Note: the PDK is modified. The flow below ran on ASAP7 with modified .lib files, in which the cells' delays, pin capacitances and power were randomly rescaled. The results are therefore not those of the original ASAP7. The other PDK files (.lef, .gds, wire RC) are unchanged.

$ cat src/rtl/demux_1_to_8_deser.sv
// Purpose : 1-to-8 deserializer that steers consecutive accepted words into eight parallel lanes.
// Latency : Out_Valid rises the cycle after the 8th accepted word; ack reopens input the next cycle.
// Backpres: In_Ready drops while a complete frame is held; frame stays frozen until Out_Ack.
//
// Ports:
//   clk, reset             clock, synchronous active-high reset
//   In_Valid/In_Ready      word handshake; Data_In is the word, Frame_Sync marks word 0
//   Out_Valid/Out_Ack      complete frame on Data_0..Data_7, consumer acknowledge
//   Write_Index            lane the next accepted word lands in
//   Data_0..Data_7         parallel lanes, Data_k = k-th word of the frame
module demux_1_to_8_deser #(
    parameter int N_BITS = 8
) (
    input  logic              clk,
    input  logic              reset,
    input  logic              In_Valid,
    output logic              In_Ready,
    input  logic [N_BITS-1:0] Data_In,
    input  logic              Frame_Sync,
    output logic              Out_Valid,
    input  logic              Out_Ack,
    output logic [2:0]        Write_Index,
    output logic [N_BITS-1:0] Data_0,
    output logic [N_BITS-1:0] Data_1,
    output logic [N_BITS-1:0] Data_2,
    output logic [N_BITS-1:0] Data_3,
    output logic [N_BITS-1:0] Data_4,
    output logic [N_BITS-1:0] Data_5,
    output logic [N_BITS-1:0] Data_6,
    output logic [N_BITS-1:0] Data_7
);

    typedef enum logic {
        FILL = 1'b0,
        HOLD = 1'b1
    } state_t;

    state_t            state;
    state_t            state_nxt;
    logic              accept;
    logic [2:0]        wr_idx;
    logic [N_BITS-1:0] lane [8];

    // In_Ready is decoded from state only, so accept never sees a combinational
    // path from the consumer side.
    assign accept = In_Valid & In_Ready;

    // State register
    always_ff @(posedge clk) begin
        if (reset) begin
            state <= FILL;
        end else begin
            state <= state_nxt;
        end
    end

    // Next-state logic. A sync word landing when the index is 7 restarts the
    // frame at lane 0 instead of completing it.
    always_comb begin
        state_nxt = state;
        case (state)
            FILL: begin
                if (accept && !Frame_Sync && (wr_idx == 3'd7)) begin
                    state_nxt = HOLD;
                end
            end
            HOLD: begin
                if (Out_Ack) begin
                    state_nxt = FILL;
                end
            end
            default: state_nxt = FILL;
        endcase
    end

    // Output decode
    always_comb begin
        In_Ready  = 1'b0;
        Out_Valid = 1'b0;
        case (state)
            FILL:    In_Ready  = 1'b1;
            HOLD:    Out_Valid = 1'b1;
            default: In_Ready  = 1'b0;
        endcase
    end

    // Lane write path. Only accepted words touch the lanes, and accept is
    // impossible in HOLD, so the frame is frozen there. Lanes are never
    // cleared on resync or ack; stale words persist until overwritten.
    always_ff @(posedge clk) begin
        if (reset) begin
            wr_idx <= 3'd0;
            for (int k = 0; k < 8; k++) begin
                lane[k] <= '0;
            end
        end else if (accept) begin
            if (Frame_Sync) begin
                lane[0] <= Data_In;
                wr_idx  <= 3'd1;
            end else begin
                lane[wr_idx] <= Data_In;
                wr_idx       <= wr_idx + 3'd1;
            end
        end
    end

    assign Write_Index = wr_idx;
    assign Data_0      = lane[0];
    assign Data_1      = lane[1];
    assign Data_2      = lane[2];
    assign Data_3      = lane[3];
    assign Data_4      = lane[4];
    assign Data_5      = lane[5];
    assign Data_6      = lane[6];
    assign Data_7      = lane[7];

endmodule

$ cat config.mk
export PLATFORM = asap7
export DESIGN_NAME = demux_1_to_8_deser
export DESIGN_NICKNAME = d
export VERILOG_FILES = /design/src/rtl/demux_1_to_8_deser.sv
export SDC_FILE = /design/constraint.sdc
export NUM_CORES = 1
export LEC_CHECK = 0
export ABC_AREA = 1
export CAP_MARGIN = 10
export CORE_ASPECT_RATIO = 1.2
export CORE_MARGIN = 1.5
export CORE_UTILIZATION = 45
export CORNER = TC
export CTS_CLUSTER_DIAMETER = 25
export CTS_CLUSTER_SIZE = 10
export DETAILED_ROUTE_END_ITERATION = 10
export DONT_BUFFER_PORTS = 1
export HOLD_SLACK_MARGIN = 15.0
export SLEW_MARGIN = 10
export SYNTH_ARGS = -nofsm -noshare
export SYNTH_HDL_FRONTEND = slang
export SYNTH_SLANG_ARGS = --single-unit
export TC_NLDM_LIB_FILES = /design/modified/asap7sc7p5t_AO_RVT_TT_nldm_211120.lib /design/modified/asap7sc7p5t_INVBUF_RVT_TT_nldm_220122.lib /design/modified/asap7sc7p5t_OA_RVT_TT_nldm_211120.lib /design/modified/asap7sc7p5t_SIMPLE_RVT_TT_nldm_211120.lib /design/modified/asap7sc7p5t_SEQ_RVT_TT_nldm_220123.lib
$ cat constraint.sdc
# times in ps, capacitances in fF
create_clock -name clk -period 630 [get_ports clk]
set_clock_uncertainty 10 [all_clocks]
set_input_delay 31.5 -clock clk [delete_from_list [all_inputs] [get_ports clk]]
set_output_delay 31.5 -clock clk [all_outputs]
set_load 5 [all_outputs]
$ cat asap7_excerpts/config.mk
# Excerpt of asap7/config.mk
# The design's config.mk overrides what is set with ?=.
export DONT_USE_CELLS          = *x1p*_ASAP7* *xp*_ASAP7*
export DONT_USE_CELLS          += SDF* ICG*
export PLACE_DENSITY ?= 0.60
export MIN_ROUTING_LAYER       ?= M2
export MIN_CLK_ROUTING_LAYER   ?= M4
export MAX_ROUTING_LAYER       ?= M7
$ cat asap7_excerpts/tech.lef
# Excerpt of asap7/lef/asap7_tech_1x_201209.lef
LAYER M2
  TYPE ROUTING ;
  DIRECTION HORIZONTAL ;
  WIDTH 0.018 ;
  PITCH 0.045 0.036 ;
END M2
LAYER M3
  TYPE ROUTING ;
  DIRECTION VERTICAL ;
  PITCH 0.036 ;
  WIDTH 0.018 ;
END M3
LAYER M4
  TYPE ROUTING ;
  DIRECTION HORIZONTAL ;
  PITCH 0.048 ;
  WIDTH 0.024 ;
END M4
LAYER M5
  TYPE ROUTING ;
  DIRECTION VERTICAL ;
  PITCH 0.048 ;
  WIDTH 0.024 ;
END M5
LAYER M6
  TYPE ROUTING ;
  DIRECTION HORIZONTAL ;
  PITCH 0.064 ;
  WIDTH 0.032 ;
END M6
LAYER M7
  TYPE ROUTING ;
  DIRECTION VERTICAL ;
  PITCH 0.064 ;
  WIDTH 0.032 ;
  TYPE ROUTING ;
  DIRECTION VERTICAL ;
END M7
# Excerpt of asap7/lef/asap7sc7p5t_28_R_1x_220121a.lef
SITE asap7sc7p5t
  CLASS CORE ;
  SIZE 0.054 BY 0.270 ;
END asap7sc7p5t
$ cat asap7_excerpts/setRC.tcl
# Excerpt of asap7/setRC.tcl
# Resistance in kohm and capacitance in fF, per um of wire. Final timing uses extracted values instead.
set_layer_rc -layer M2 -resistance 4.62311E-02 -capacitance 1.84542E-01
set_layer_rc -layer M3 -resistance 3.63251E-02 -capacitance 1.53955E-01
set_layer_rc -layer M4 -resistance 2.03083E-02 -capacitance 1.89434E-01
set_layer_rc -layer M5 -resistance 1.93005E-02 -capacitance 1.71593E-01
set_layer_rc -layer M6 -resistance 1.18619E-02 -capacitance 1.76146E-01
set_layer_rc -layer M7 -resistance 1.25311E-02 -capacitance 1.47030E-01
set_wire_rc -signal -resistance 3.23151E-02 -capacitance 1.73323E-01
set_wire_rc -clock -resistance 5.13971E-02 -capacitance 1.44549E-01
$ cat asap7_excerpts/modified/cells.lib
/* modified .lib (not the original values) */
/* Excerpt of the modified library that the flow read. It holds, for a selection of cell families,
   the type with the most instances after synthesis (run 1). It also covers part of the worst setup
   path after synthesis (run 1). Delay tables are given for some arcs of that path, cut to the rows
   and columns near its slews and loads. Of an arc's conditions, only those that set its delay on
   the path are kept. Further tables are examples, with their first few index points only. All files
   have the units and conditions of the first. Other cells, attributes and tables are omitted. */
/* /design/modified/asap7sc7p5t_AO_RVT_TT_nldm_211120.lib (modified) */
library (asap7sc7p5t_AO_RVT_TT_nldm_211120) {
  delay_model : table_lookup;
  capacitive_load_unit (1,ff);
  leakage_power_unit : "1pW";
  time_unit : "1ps";
  voltage_unit : "1V";
  nom_voltage : 0.7;
  lu_table_template (delay_template_7x7_x1) {
    variable_1 : input_net_transition;
    variable_2 : total_output_net_capacitance;
  }
  power_lut_template (power_template_7x7_x1) {
    variable_1 : input_transition_time;
    variable_2 : total_output_net_capacitance;
  }
  cell (AO21x1_ASAP7_75t_R) {
    area : 0.08748;
    leakage_power () {
      value : 174.72;
    }
    pin (Y) {
      direction : output;
      function : "(A1 * A2) + (B)";
      timing () {
        related_pin : "A1";
        timing_sense : positive_unate;
        timing_type : combinational;
        cell_rise (delay_template_7x7_x1) {
          index_1 ("5, 10");
          index_2 ("0.72, 1.44, 2.88");
          values ( \
            "11.6117, 13.8907, 18.032", \
            "12.3832, 14.6612, 18.7987" \
          );
        }
      }
      internal_power () {
        related_pin : "B";
        when : "(!A1 * !A2)";
        rise_power (power_template_7x7_x1) {
          index_1 ("5, 10");
          index_2 ("0.72, 1.44, 2.88");
          values ( \
            "0.18193, 0.189227, 0.195201", \
            "0.174442, 0.181327, 0.18752" \
          );
        }
      }
    }
    pin (A1) {
      direction : input;
      capacitance : 0.522663;
    }
    pin (A2) {
      direction : input;
      capacitance : 0.535819;
    }
    pin (B) {
      direction : input;
      capacitance : 0.536493;
    }
  }
}
/* /design/modified/asap7sc7p5t_INVBUF_RVT_TT_nldm_220122.lib (modified) */
library (asap7sc7p5t_INVBUF_RVT_TT_nldm_211120) {
  lu_table_template (delay_template_7x7_x1) {
    variable_1 : input_net_transition;
    variable_2 : total_output_net_capacitance;
  }
  power_lut_template (power_template_7x7_x1) {
    variable_1 : input_transition_time;
    variable_2 : total_output_net_capacitance;
  }
  cell (BUFx6f_ASAP7_75t_R) {
    area : 0.1458;
    leakage_power () {
      value : 785.802;
    }
    pin (Y) {
      direction : output;
      function : "A";
      timing () {
        related_pin : "A";
        timing_sense : positive_unate;
        timing_type : combinational;
        cell_fall (delay_template_7x7_x1) {
          index_1 ("10, 20, 40, 80");
          index_2 ("5.76, 11.52, 23.04");
          values ( \
            "24.5215, 29.1554, 37.4229", \
            "28.879, 33.5134, 41.7612", \
            "36.4108, 41.2062, 49.5216", \
            "46.8794, 51.8749, 60.4057" \
          );
        }
      }
    }
    pin (A) {
      direction : input;
      capacitance : 1.40736;
    }
  }
  cell (INVx1_ASAP7_75t_R) {
    area : 0.04374;
    leakage_power () {
      value : 118.688;
    }
    pin (Y) {
      direction : output;
      function : "!A";
      internal_power () {
        related_pin : "A";
        rise_power (power_template_7x7_x1) {
          index_1 ("5, 10");
          index_2 ("0.72, 1.44");
          values ( \
            "0.16048, 0.164679", \
            "0.153433, 0.157394" \
          );
        }
      }
    }
    pin (A) {
      direction : input;
      capacitance : 0.719116;
    }
  }
  cell (INVx5_ASAP7_75t_R) {
    area : 0.10206;
    pin (Y) {
      direction : output;
      function : "!A";
      timing () {
        related_pin : "A";
        timing_sense : negative_unate;
        timing_type : combinational;
        cell_rise (delay_template_7x7_x1) {
          index_1 ("10, 20, 40");
          index_2 ("2.88, 5.76, 11.52, 23.04");
          values ( \
            "9.35677, 12.2574, 17.7717, 28.756", \
            "12.3712, 16.2223, 22.2409, 33.1009", \
            "16.4966, 21.9133, 30.0723, 42.2952" \
          );
        }
      }
    }
    pin (A) {
      direction : input;
      capacitance : 3.37269;
    }
  }
}
/* /design/modified/asap7sc7p5t_OA_RVT_TT_nldm_211120.lib (modified) */
library (asap7sc7p5t_OA_RVT_TT_nldm_211120) {
  lu_table_template (delay_template_7x7_x1) {
    variable_1 : input_net_transition;
    variable_2 : total_output_net_capacitance;
  }
  cell (OAI21x1_ASAP7_75t_R) {
    area : 0.11664;
    leakage_power () {
      value : 231.14;
    }
    pin (Y) {
      direction : output;
      function : "(!A1 * !A2) + (!B)";
      timing () {
        related_pin : "B";
        timing_sense : negative_unate;
        timing_type : combinational;
        when : "(!A1 * A2)";
        cell_rise (delay_template_7x7_x1) {
          index_1 ("10, 20");
          index_2 ("0.72, 1.44, 2.88");
          values ( \
            "7.90663, 9.59438, 12.6268", \
            "10.4628, 12.7676, 16.5238" \
          );
        }
      }
    }
    pin (A1) {
      direction : input;
      capacitance : 1.32376;
    }
    pin (A2) {
      direction : input;
      capacitance : 1.13347;
    }
    pin (B) {
      direction : input;
      capacitance : 1.48832;
    }
  }
}
/* /design/modified/asap7sc7p5t_SIMPLE_RVT_TT_nldm_211120.lib (modified) */
library (asap7sc7p5t_SIMPLE_RVT_TT_nldm_211120) {
  lu_table_template (delay_template_7x7_x1) {
    variable_1 : input_net_transition;
    variable_2 : total_output_net_capacitance;
  }
  cell (AND3x2_ASAP7_75t_R) {
    area : 0.10206;
    leakage_power () {
      value : 210.412;
    }
    pin (Y) {
      direction : output;
      function : "(A * B * C)";
      timing () {
        related_pin : "A";
        timing_sense : positive_unate;
        timing_type : combinational;
        cell_rise (delay_template_7x7_x1) {
          index_1 ("20, 40");
          index_2 ("1.44, 2.88, 5.76");
          values ( \
            "36.9744, 41.984, 50.3291", \
            "43.7528, 48.7713, 57.1306" \
          );
        }
      }
    }
    pin (A) {
      direction : input;
      capacitance : 0.679027;
    }
    pin (B) {
      direction : input;
      capacitance : 0.633426;
    }
    pin (C) {
      direction : input;
      capacitance : 0.671731;
    }
  }
  cell (NAND2x1_ASAP7_75t_R) {
    area : 0.08748;
    leakage_power () {
      value : 245.423;
    }
    pin (Y) {
      direction : output;
      function : "(!A) + (!B)";
      timing () {
        related_pin : "A";
        timing_sense : negative_unate;
        timing_type : combinational;
        cell_rise (delay_template_7x7_x1) {
          index_1 ("5, 10, 20");
          index_2 ("0.72, 1.44");
          values ( \
            "12.0374, 15.4759", \
            "14.0273, 17.5786", \
            "18.2708, 21.7552" \
          );
        }
      }
    }
    pin (A) {
      direction : input;
      capacitance : 1.02979;
    }
    pin (B) {
      direction : input;
      capacitance : 1.02994;
    }
  }
  cell (NOR2x1_ASAP7_75t_R) {
    area : 0.08748;
    leakage_power () {
      value : 105.04;
    }
    pin (Y) {
      direction : output;
      function : "(!A * !B)";
    }
    pin (A) {
      direction : input;
      capacitance : 1.19162;
    }
    pin (B) {
      direction : input;
      capacitance : 1.21044;
    }
  }
  cell (NOR2x2_ASAP7_75t_R) {
    area : 0.1458;
    pin (Y) {
      direction : output;
      function : "(!A * !B)";
      timing () {
        related_pin : "A";
        timing_sense : negative_unate;
        timing_type : combinational;
        cell_fall (delay_template_7x7_x1) {
          index_1 ("20, 40, 80");
          index_2 ("2.88, 5.76");
          values ( \
            "14.6191, 18.9262", \
            "19.5002, 24.9145", \
            "26.0442, 33.5849" \
          );
        }
      }
    }
    pin (A) {
      direction : input;
      capacitance : 2.29764;
    }
    pin (B) {
      direction : input;
      capacitance : 2.44049;
    }
  }
  cell (OR3x1_ASAP7_75t_R) {
    area : 0.08748;
    leakage_power () {
      value : 133.362;
    }
    pin (Y) {
      direction : output;
      function : "(A) + (B) + (C)";
      timing () {
        related_pin : "A";
        timing_sense : positive_unate;
        timing_type : combinational;
        cell_rise (delay_template_7x7_x1) {
          index_1 ("5, 10");
          index_2 ("0.72, 1.44, 2.88");
          values ( \
            "12.2403, 15.0558, 20.4062", \
            "13.782, 16.5921, 21.951" \
          );
        }
      }
    }
    pin (A) {
      direction : input;
      capacitance : 0.65066;
    }
    pin (B) {
      direction : input;
      capacitance : 0.608368;
    }
    pin (C) {
      direction : input;
      capacitance : 0.608683;
    }
  }
}
/* /design/modified/asap7sc7p5t_SEQ_RVT_TT_nldm_220123.lib (modified) */
library (asap7sc7p5t_SEQ_RVT_TT_nldm_220123) {
  lu_table_template (delay_template_7x7) {
    variable_1 : input_net_transition;
    variable_2 : total_output_net_capacitance;
  }
  power_lut_template (passive_power_template_7x1) {
    variable_1 : input_transition_time;
  }
  cell (DFFHQNx1_ASAP7_75t_R) {
    area : 0.2916;
    leakage_power () {
      value : 491.637;
    }
    pin (QN) {
      direction : output;
      function : "IQN";
      timing () {
        related_pin : "CLK";
        timing_sense : non_unate;
        timing_type : rising_edge;
        cell_fall (delay_template_7x7) {
          index_1 ("5, 10, 20");
          index_2 ("5.76, 11.52");
          values ( \
            "84.9317, 109.483", \
            "87.0007, 111.546", \
            "90.8971, 115.451" \
          );
        }
      }
    }
    pin (CLK) {
      direction : input;
      capacitance : 0.394031;
      internal_power () {
        when : "(!D * !QN)";
        fall_power (passive_power_template_7x1) {
          index_1 ("5, 10");
          values ( \
            "0.975523, 0.969689" \
          );
        }
      }
    }
    pin (D) {
      direction : input;
      capacitance : 0.463822;
    }
    ff (IQN,IQNN) {
      clocked_on : "CLK";
      next_state : "!D";
    }
  }
}
(results with the modified .lib)
# Yosys cells after proc, flatten, opt, wreduce, memory -nomap -nowiden
# Memories as Yosys holds them, arrays and structs flattened.
# Index checks and enable logic that the tools add are counted.
# word_totals
ff_bits	4
latch_bits	0
mem_bits_rw	64
rom_bits	0
in_bits	13
output_inout_bits	69
wordCells	32
memories	1
# mem_list
name	words	word_bits	read_ports	rd_ports_with_merged_regs	write_ports	line	rtl
lane	8	8	8	0	8	42	logic [N_BITS-1:0] lane [8];
# op_classes
add_sub_neg	1
n_mul	0
n_div	0
magnitude_cmp	0
n_eq_ne	1
shift	0
muxes	20
n_bitwise	3
reduce_logical	4
# op_table
operator	n
two-way mux 8 bit	2
two-way mux 1 bit	15
OR reduction 8 bit	1
two-way mux 3 bit	2
adder 3 x 1 -> 3 bit, second input constant	1
== test 3 bit, second input constant	1
logical AND 1 bit	2
case mux 1 bit (2 select lines)	1
bitwise AND 1 bit	1
zero test 1 bit	1
inverter 1 bit	1
bitwise OR 1 bit	1

# Longest topological paths before layout
# Gate-level depths: netlist (run 1).
# depth
ltp_word	7
depth_mapped	7
mapped_depth_nobuf	6

# Worst setup path after synthesis (run 1)
# OpenSTA, ideal clock, no wires.
# synth_timing
path_type	register -> register
startpoint	register state
endpoint	register wr_idx[1], in the netlist Write_Index[1]
setup_time_ps	24.3
t_arrival_ps	242.5
required_time_ps	595.7
path_slack_ps	353.2
stages_incl_launch_ff	7
path_buffers	2
period_less_slack_ps	276.8
cell_sequence	DFFHQNx1 -> BUFx6f -> INVx5 -> NOR2x2 -> BUFx6f -> OAI21x1 -> AND3x2
# synth_via
elab_chain_cells	2
# synth_rtl
item	line	rtl
start, declared	38	state_t state;
start signal, assigned	53	state <= state_nxt;
two-way mux 1 bit	80	case (state)
bitwise AND 1 bit	46	assign accept = In_Valid & In_Ready;
end signal, assigned	102	wr_idx <= wr_idx + 3'd1;
end, declared	41	logic [2:0] wr_idx;
# No other way between the ends.
# A chain may end at the register's enable or synchronous reset.

# Use of the excerpt's cells after synthesis (run 1)
# synth_cell_usage
cell	n	total_area_um2
INVx1	69	3.018
DFFHQNx1	68	19.829
AO21x1	64	5.599
NOR2x1	27	2.362
BUFx6f	6	0.875
NAND2x1	6	0.525
NOR2x2	5	0.729
OAI21x1	2	0.233
OR3x1	2	0.175
AND3x2	1	0.102
INVx5	1	0.102
other types (17)	80	12.597
all cells	331	46.146

# Slew, load and delay along the worst setup path after synthesis (run 1)
# OpenSTA, ideal clock, no wires.
# synth_path_start
path_type	register -> register
launch_clk_at_ps	0.0
# synth_arcs
cell	pins	edge_in_out	input_transition_ps	load_fF	cell_delay_ps
DFFHQNx1	CLK->QN	rise->fall	0.0	6.41	85.6
BUFx6f	A->Y	fall->fall	68.0	9.51	47.0
INVx5	A->Y	fall->rise	21.5	7.22	18.2
NOR2x2	A->Y	rise->fall	21.5	3.49	15.9
BUFx6f	A->Y	fall->fall	17.4	8.94	30.3
OAI21x1	B->Y	fall->rise	18.3	1.20	11.5
AND3x2	A->Y	rise->rise	21.2	0.46	34.0
# synth_capture
t_arrival_ps	242.5
required_time_ps	595.7
path_slack_ps	353.2

(results with the modified .lib)
==> impl_results.md, run 1 <==
* Root Buffer: BUFx4
* Sum Neg Setup Slack at 0 ps
* Crit-path max FO at 44
* Max cap viols at 0
* H-tree depth at 3
* Worst-Skew Late Latency at slightly below 80 ps
* Post-synth top area share at around 43%
* RSZ-0062 raised after global routing: false
* Vias in the first global route at between 2000 and 3000
* Nets at between 400 and 500
* Status: finished, final reports clean
* Comb power frac at between 8 and 9%
* Core Footprint at ~99 um2
* Largest net degree at the start of global routing at between 50 and 60
* Die footprint at between 150 and 200 um2
* Slowest stage delay, CP at 130 ps
* Count of state elements after synthesis at 68
* Vias after detailed routing at 3063
* Pleak at between 80 and 90 nW
* Asr flop ratio synth at 0%
* Via density at about 6.5
* Total GRT Usage at a little over 7%
* Num rows at 40
* I/O Buffers at 0
* Final GP Congestion at about 0.53
* Synth Instances at 331
* Relative slew slack at approximately 33%
* Capturing point of the worst reg2reg path: lane[2][4]
* Final Slew Violations at 0
* Crit path launch: state
* Routed wire per std cell at roughly 2.1 um
* Iteration count of the initial detailed-routing pass at 4
* Slew @ Worst Pin at approximately 210 ps
* CTS tree: done
* DRC at 0
* Main synth FF type: DFFHQNx1
* Most frequent cell after synthesis: INVx1
* Peak supply drop at just over 2 mV
* Synth cell count leaders: 69 x INVx1, 68 x DFFHQNx1, 64 x AO21x1
* Max stage delay cell, worst path: DFFHQNx1
* Min-Delay Path Class: input port to flop
* Worst-path cell chain: NAND2x2 -> NOR2x2 -> NAND2x1 -> NOR2x1 -> AO21x1 -> BUFx2
* Hold Fails Final Rpt at 0
* I/O pin cnt at just over 80
* Final WL at ~990 um
* Number of diodes at 0
* Minimum clock period at approximately 410 ps
* P_sw at ~0.059 mW
* Synth warn at 1
* Die W at 12.2 um
* Setup repair bufs after CTS at 0
* Synth unique cells at 28
* Worst EP required at ~700 ps
* CP Data Arrival Time at 475 ps
* Largest area contributor in the netlist: DFFHQNx1
* Initial Util at 46.5%
* Reg clk slew, reported paths at between 20 and 25 ps
* Synthesis-to-finish area growth at 14.1%
* First-pass GRT wire length at around 1500 um
* Synthesized area at about 46 um2
* DR iter-0 viols at 75
* Clock Tree Buf Depth at 2
* Finished Cell Area at between 50 and 60 um2
* Die Y at between 10 and 15 um
* Period utilization at about 65%
* WS Path Type: flop to flop
* Synth Net Count at 344
* Synth area leaders: DFFHQNx1 43%, AOI211x1 18%, AO21x1 12%
* F_max at approximately 2400 MHz
* Grt total ovfl at 0
* Startpoint Class: flop
* CTS sink count at around 70
* Clock power share at just under 30%
* R2R depth at 6
* Sw Share at between 10% and 20%
* CP Capture Type: flop
* TritonCTS Buffers at 9
* Int Power at around 0.30 mW
* Dpl cell area at about 46 um2
* Worst r2r src: state
* Syn avg cell area at 0.139 um2
* Seq pwr share at ~62%
* Crit path capture: lane[2][4]
* Dpl hpwl at 671 um
* HP Start: Data_In[2]
* Power Density at slightly below 7000 nW/um2
* DRT antenna net count at 0
* Share of post-route cells with drive strength above 1 at around 25%
* Worst R2R Setup Slack at roughly 220 ps
* Final setup viols at 0
* CTS Hold Bufs at 62
* Sequential fraction of the synthesis area at 43.0%
flip-flops by register name (all words and copies together) (netlist names):
signal	flops
lane	64
Write_Index	3
state	1
power by group through the flow:
stage          clock network [mW]  logic [mW]  registers, mW
6_report                    0.106      0.0300          0.222
3_5_place_dp                    0      0.0168          0.232
5_1_grt                     0.111      0.0313          0.223
3_3_place_gp                    0      0.0168          0.232
4_1_cts                     0.107      0.0301          0.222
2_1_floorplan                   0      0.0229          0.231
metrics by stage:
stage	utilization (%)	worst slack [ps]	hold WS, ps	std cells	power (mW)
floorplan	-	353	21.2	331	0.254
CTS	53.0	223	15.5	471	0.359
global placement	46.9	251	22.0	394	0.249
finish	53.1	221	16.2	472	0.359
global route	53.1	206	15.1	472	0.364
detailed placement	46.9	248	22.1	394	0.249
routing by layer:
| layer | wire length [um] | up-vias | share of wire, % | global-route usage [%] |
|---|---|---|---|---|
| M1 | - | 1198 | - | - |
| M2 | 400 | 1639 | 40 | 15.4 |
| M3 | 468 | 162 | 47 | 14.2 |
| M4 | 69 | 64 | 7.0 | 2.35 |
| M5 | 53 | 0 | 5.3 | 3.22 |
| M6 | 0 | 0 | 0 | 0 |
| M7 | 0 | - | 0 | 0 |
logic make-up (layout without fill, tap and decap cells):
family	count (synthesis)	after routing	share of synthesized area (%)
buffers and inverters	91	152	12.1
DFF	68	68	43.0
and+or+nand+nor	51	51	12.0
AOI/OAI and AO/OA	121	121	33.0
critical path: cells and delay by family, from the launching register on:
kind	cells	cell delay [ps]
compound gates	1	21
buf+inv	1	22
flops	1	130
simple gates	4	209
layout make-up:
class | instances | area, um2
Fill cell | 560 | 46.5
Tap cell | 80 | 2.33
Timing Repair Buffer | 63 | 4.69
Clock buffer | 15 | 1.49
Sequential cell | 68 | 19.8
Inverter | 74 | 3.54
Multi-Input combinational cell | 172 | 20.7
how the worst min path moves through the flow:
stage,slack [ps],cells after the start,endpoint
floorplan,21,1,lane[4][0]
global route,15,4,lane[4][0]
finish,16,4,lane[0][2]
CTS,16,4,lane[4][0]
detailed placement,22,1,lane[0][5]
global placement,22,1,lane[7][2]
layout by cell type, fill, tap and decap left out:
| cell | instances |
|---|---|
| OAI21x1 | 2 |
| AO31x2 | 2 |
| AO21x1 | 64 |
| AND2x2 | 1 |
| OA21x2 | 1 |
| NOR2x1 | 27 |
| INVx11 | 1 |
| NAND3x1 | 2 |
| AOI211x1 | 48 |
| BUFx4f | 3 |
| BUFx4 | 9 |
| NAND2x1 | 6 |
| BUFx8 | 1 |
| INVx1 | 69 |
| NOR3x1 | 4 |
| INVx3 | 2 |
| AND3x2 | 1 |
| AO21x2 | 3 |
| INVx4 | 1 |
| NOR3x2 | 1 |
| NOR2x2 | 5 |
| DFFHQNx1 | 68 |
| AOI21x1 | 1 |
| BUFx2 | 65 |
| INVx5 | 1 |
| OR3x1 | 2 |
| NAND2x2 | 2 |
Power figures use the tool's default switching activity.
==> run 2: changes to the inputs <==
- clock period: 630 -> 340 ps (I/O delays scaled with it)
(results with the modified .lib)
==> run 2 against run 1 <==
Clock power grew 120%; non-clock buffer count is 13 higher; routed wire length is 4.0% higher; die area is the same; global-route usage is 0.18 points higher; core utilization rose by 1.4 points; total power increased by 97%; worst hold slack gained 0.22 ps; critical path depth rose by 2; count of clock-buffer cells in the layout unchanged; largest cell class unchanged.
==> impl_results.md, run 2 (synthesized netlist as in run 1, its figures left out) <==
* Status: finished, final reports clean (unchanged)
* Via density at 6.38 (was 6.49)
* CP Data Arrival Time at 396 ps (was 475 ps)
* TritonCTS Buffers at 9 (unchanged)
* Worst-Skew Late Latency at 78 ps (about the same)
* Most common cell after layout, fill and taps aside: BUFx2 (was INVx1)
* Power Density at 13000 nW/um2 (was 6810 nW/um2)
* Reg clk slew, reported paths at 24 ps (about the same)
* Die Y at 14.1 um (unchanged)
* Worst R2R Setup Slack at 12 ps (was 221 ps)
* WS Path Type: flop to flop (unchanged)
* Final setup viols at 0 (unchanged)
* Finished Cell Area at 54.0 um2 (was 52.6 um2)
* Worst Hold End: Write_Index[0] (was lane[0][2])
* Setup repair bufs after CTS at 0 (unchanged)
* Busiest grt layer: M2 (unchanged)
* Startpoint Class: flop (unchanged)
* I/O Buffers at 0 (unchanged)
* DRC at 0 (unchanged)
* Int Power at 0.592 mW (was 0.299 mW)
* Final WL at 1030 um (was 992 um)
* F_max at 3040 MHz (was 2450 MHz)
* Relative slew slack at 16.2% (was 33.1%)
* H-tree depth at 3 (unchanged)
* Comb power frac at 8.5% (was 8.4%)
* RSZ-0062 raised after global routing: false (unchanged)
* Seq pwr share at 58.5% (was 62.1%)
* Capturing point of the worst reg2reg path: lane[1][4] (was lane[2][4])
* Period utilization at 96.6% (was 64.9%)
* Number of diodes at 0 (unchanged)
* Max cap viols at 0 (unchanged)
* Clock Tree Buf Depth at 2 (unchanged)
* P_sw at 0.113 mW (was 0.0590 mW)
* Peak supply drop at 3.82 mV (was 2.05 mV)
* Most frequent cells in the layout: 70 x BUFx2, 69 x INVx1, 67 x DFFHQNx1, 64 x AO21x1, 48 x AOI211x1 (was 69 x INVx1, 68 x DFFHQNx1, 65 x BUFx2, 64 x AO21x1, 48 x AOI211x1)
* Share of post-route cells with drive strength above 1 at 28.1% (was 25.3%)
* Vias after detailed routing at 3102 (was 3063)
* Worst EP required at 407 ps (was 697 ps)
* Total GRT Usage at 7.37% (was 7.18%)
* Pleak at 85.4 nW (was 81.4 nW)
* CP Capture Type: flop (unchanged)
* Final GP Congestion at 0.531 (was 0.528)
* Root Buffer: BUFx4 (unchanged)
* First-pass GRT wire length at 1570 um (was 1550 um)
* HP Start: In_Valid (was Data_In[2])
* Initial Util at 46.5% (unchanged)
* Min-Delay Path Class: input port to flop (unchanged)
* Routed wire per std cell at 2.12 um (was 2.10 um)
* M3 Use GR at 14.0% (was 14.2%)
* M4 usage at 2.68% (was 2.35%)
* Core Footprint at 99.1 um2 (unchanged)
* Nets at 414 (was 401)
* Minimum clock period at 328 ps (was 409 ps)
* Hold Fails Final Rpt at 0 (unchanged)
* Routing usage on M2 at 16.6% (was 15.4%)
* I/O pin cnt at 82 (unchanged)
* R2R depth at 8 (was 6)
* Sum Neg Setup Slack at 0 ps (unchanged)
* Sw Share at 16.0% (was 16.5%)
* Vias in the first global route at 2920 (was 2974)
* Crit-path max FO at 12 (was 44)
* DR iter-0 viols at 91 (was 75)
* CTS tree: done (unchanged)
* Largest net degree at the start of global routing at 41 (was 57)
* Num rows at 40 (unchanged)
* Iteration count of the initial detailed-routing pass at 2 (was 4)
* Max reg flops at 64 (unchanged)
* Fillers at 587 (was 560)
* Synthesis-to-finish area growth at 17.1% (was 14.1%)
* Hold depth at 4 (unchanged)
* Dpl cell area at 46.9 um2 (was 46.5 um2)
* Biggest register: lane (unchanged)
* Die W at 12.2 um (unchanged)
* Final Slew Violations at 0 (unchanged)
* Dpl hpwl at 678 um (was 671 um)
* Slew @ Worst Pin at 268 ps (was 214 ps)
* CTS sink count at 68 (unchanged)
* Die footprint at 173 um2 (unchanged)
* Grt total ovfl at 0 (unchanged)
* Worst r2r src: state (unchanged)
* Clock power share at 33.0% (was 29.6%)
* DRT antenna net count at 0 (unchanged)
[run 2: cell type report]
| class | count | area (um2) | area share, % |
|---|---|---|---|
| Tap cell | 80 | 2.33 | 4.32 |
| Clock inverter | 1 | 0.0729 | 0.135 |
| Clock buffer | 15 | 1.71 | 3.16 |
| Inverter | 74 | 3.54 | 6.56 |
| Timing Repair Buffer | 76 | 5.77 | 10.7 |
| Sequential cell | 68 | 19.8 | 36.7 |
| Multi-Input combinational cell | 172 | 20.7 | 38.4 |
[run 2: worst max-delay path: stages, from the launching register on]
cell and delay [ps]:
DFFHQNx1 78, BUFx3 53, INVx5 24, NOR2x2 33, AO31x2 22, BUFx2 46, NOR2x1 16, AO21x1 17
BUFx2 21
[run 2: timing repair]
item                       CTS  global route
hold endpoints to repair    68             0
hold buffers                71             0
setup endpoints to repair    0             1
[run 2: worst max-delay path by stage]
stage	startpoint	end	slack, ps
after detailed placement	Write_Index[0]	lane[2][6]	62
after floorplan	state	Write_Index[1]	63
final	state	lane[1][4]	12
after global placement	Write_Index[0]	lane[2][0]	62
after global routing	state	lane[1][4]	1
after CTS	Write_Index[2]	lane[0][0]	10
[run 2: power groups by stage]
stage                     Combinational (mW)  Clock [mW]  Sequential [mW]
final                                 0.0600       0.233            0.412
after detailed placement              0.0328           0            0.430
after global placement                0.0327           0            0.430
after global routing                  0.0623       0.242            0.412
after CTS                             0.0603       0.234            0.412
after floorplan                       0.0423           0            0.428
[run 2: stage by stage]
stage	hold WS, ps	setup slack [ps]	power (mW)	instances	utilization [%]
floorplan	6.71	63.2	0.470	331	-
global placement	7.40	62.1	0.462	399	47.4
detailed placement	7.47	61.6	0.462	399	47.4
CTS	16.1	10.1	0.707	486	54.5
global route	16.3	1.49	0.717	486	54.5
finish	16.5	11.5	0.705	486	54.5
[run 2: layer usage]
metal	wire (um)	up-vias
M1	-	1225
M2	422	1649
M3	475	170
M4	84	58
M5	50	0
M6	0	0
M7	0	-
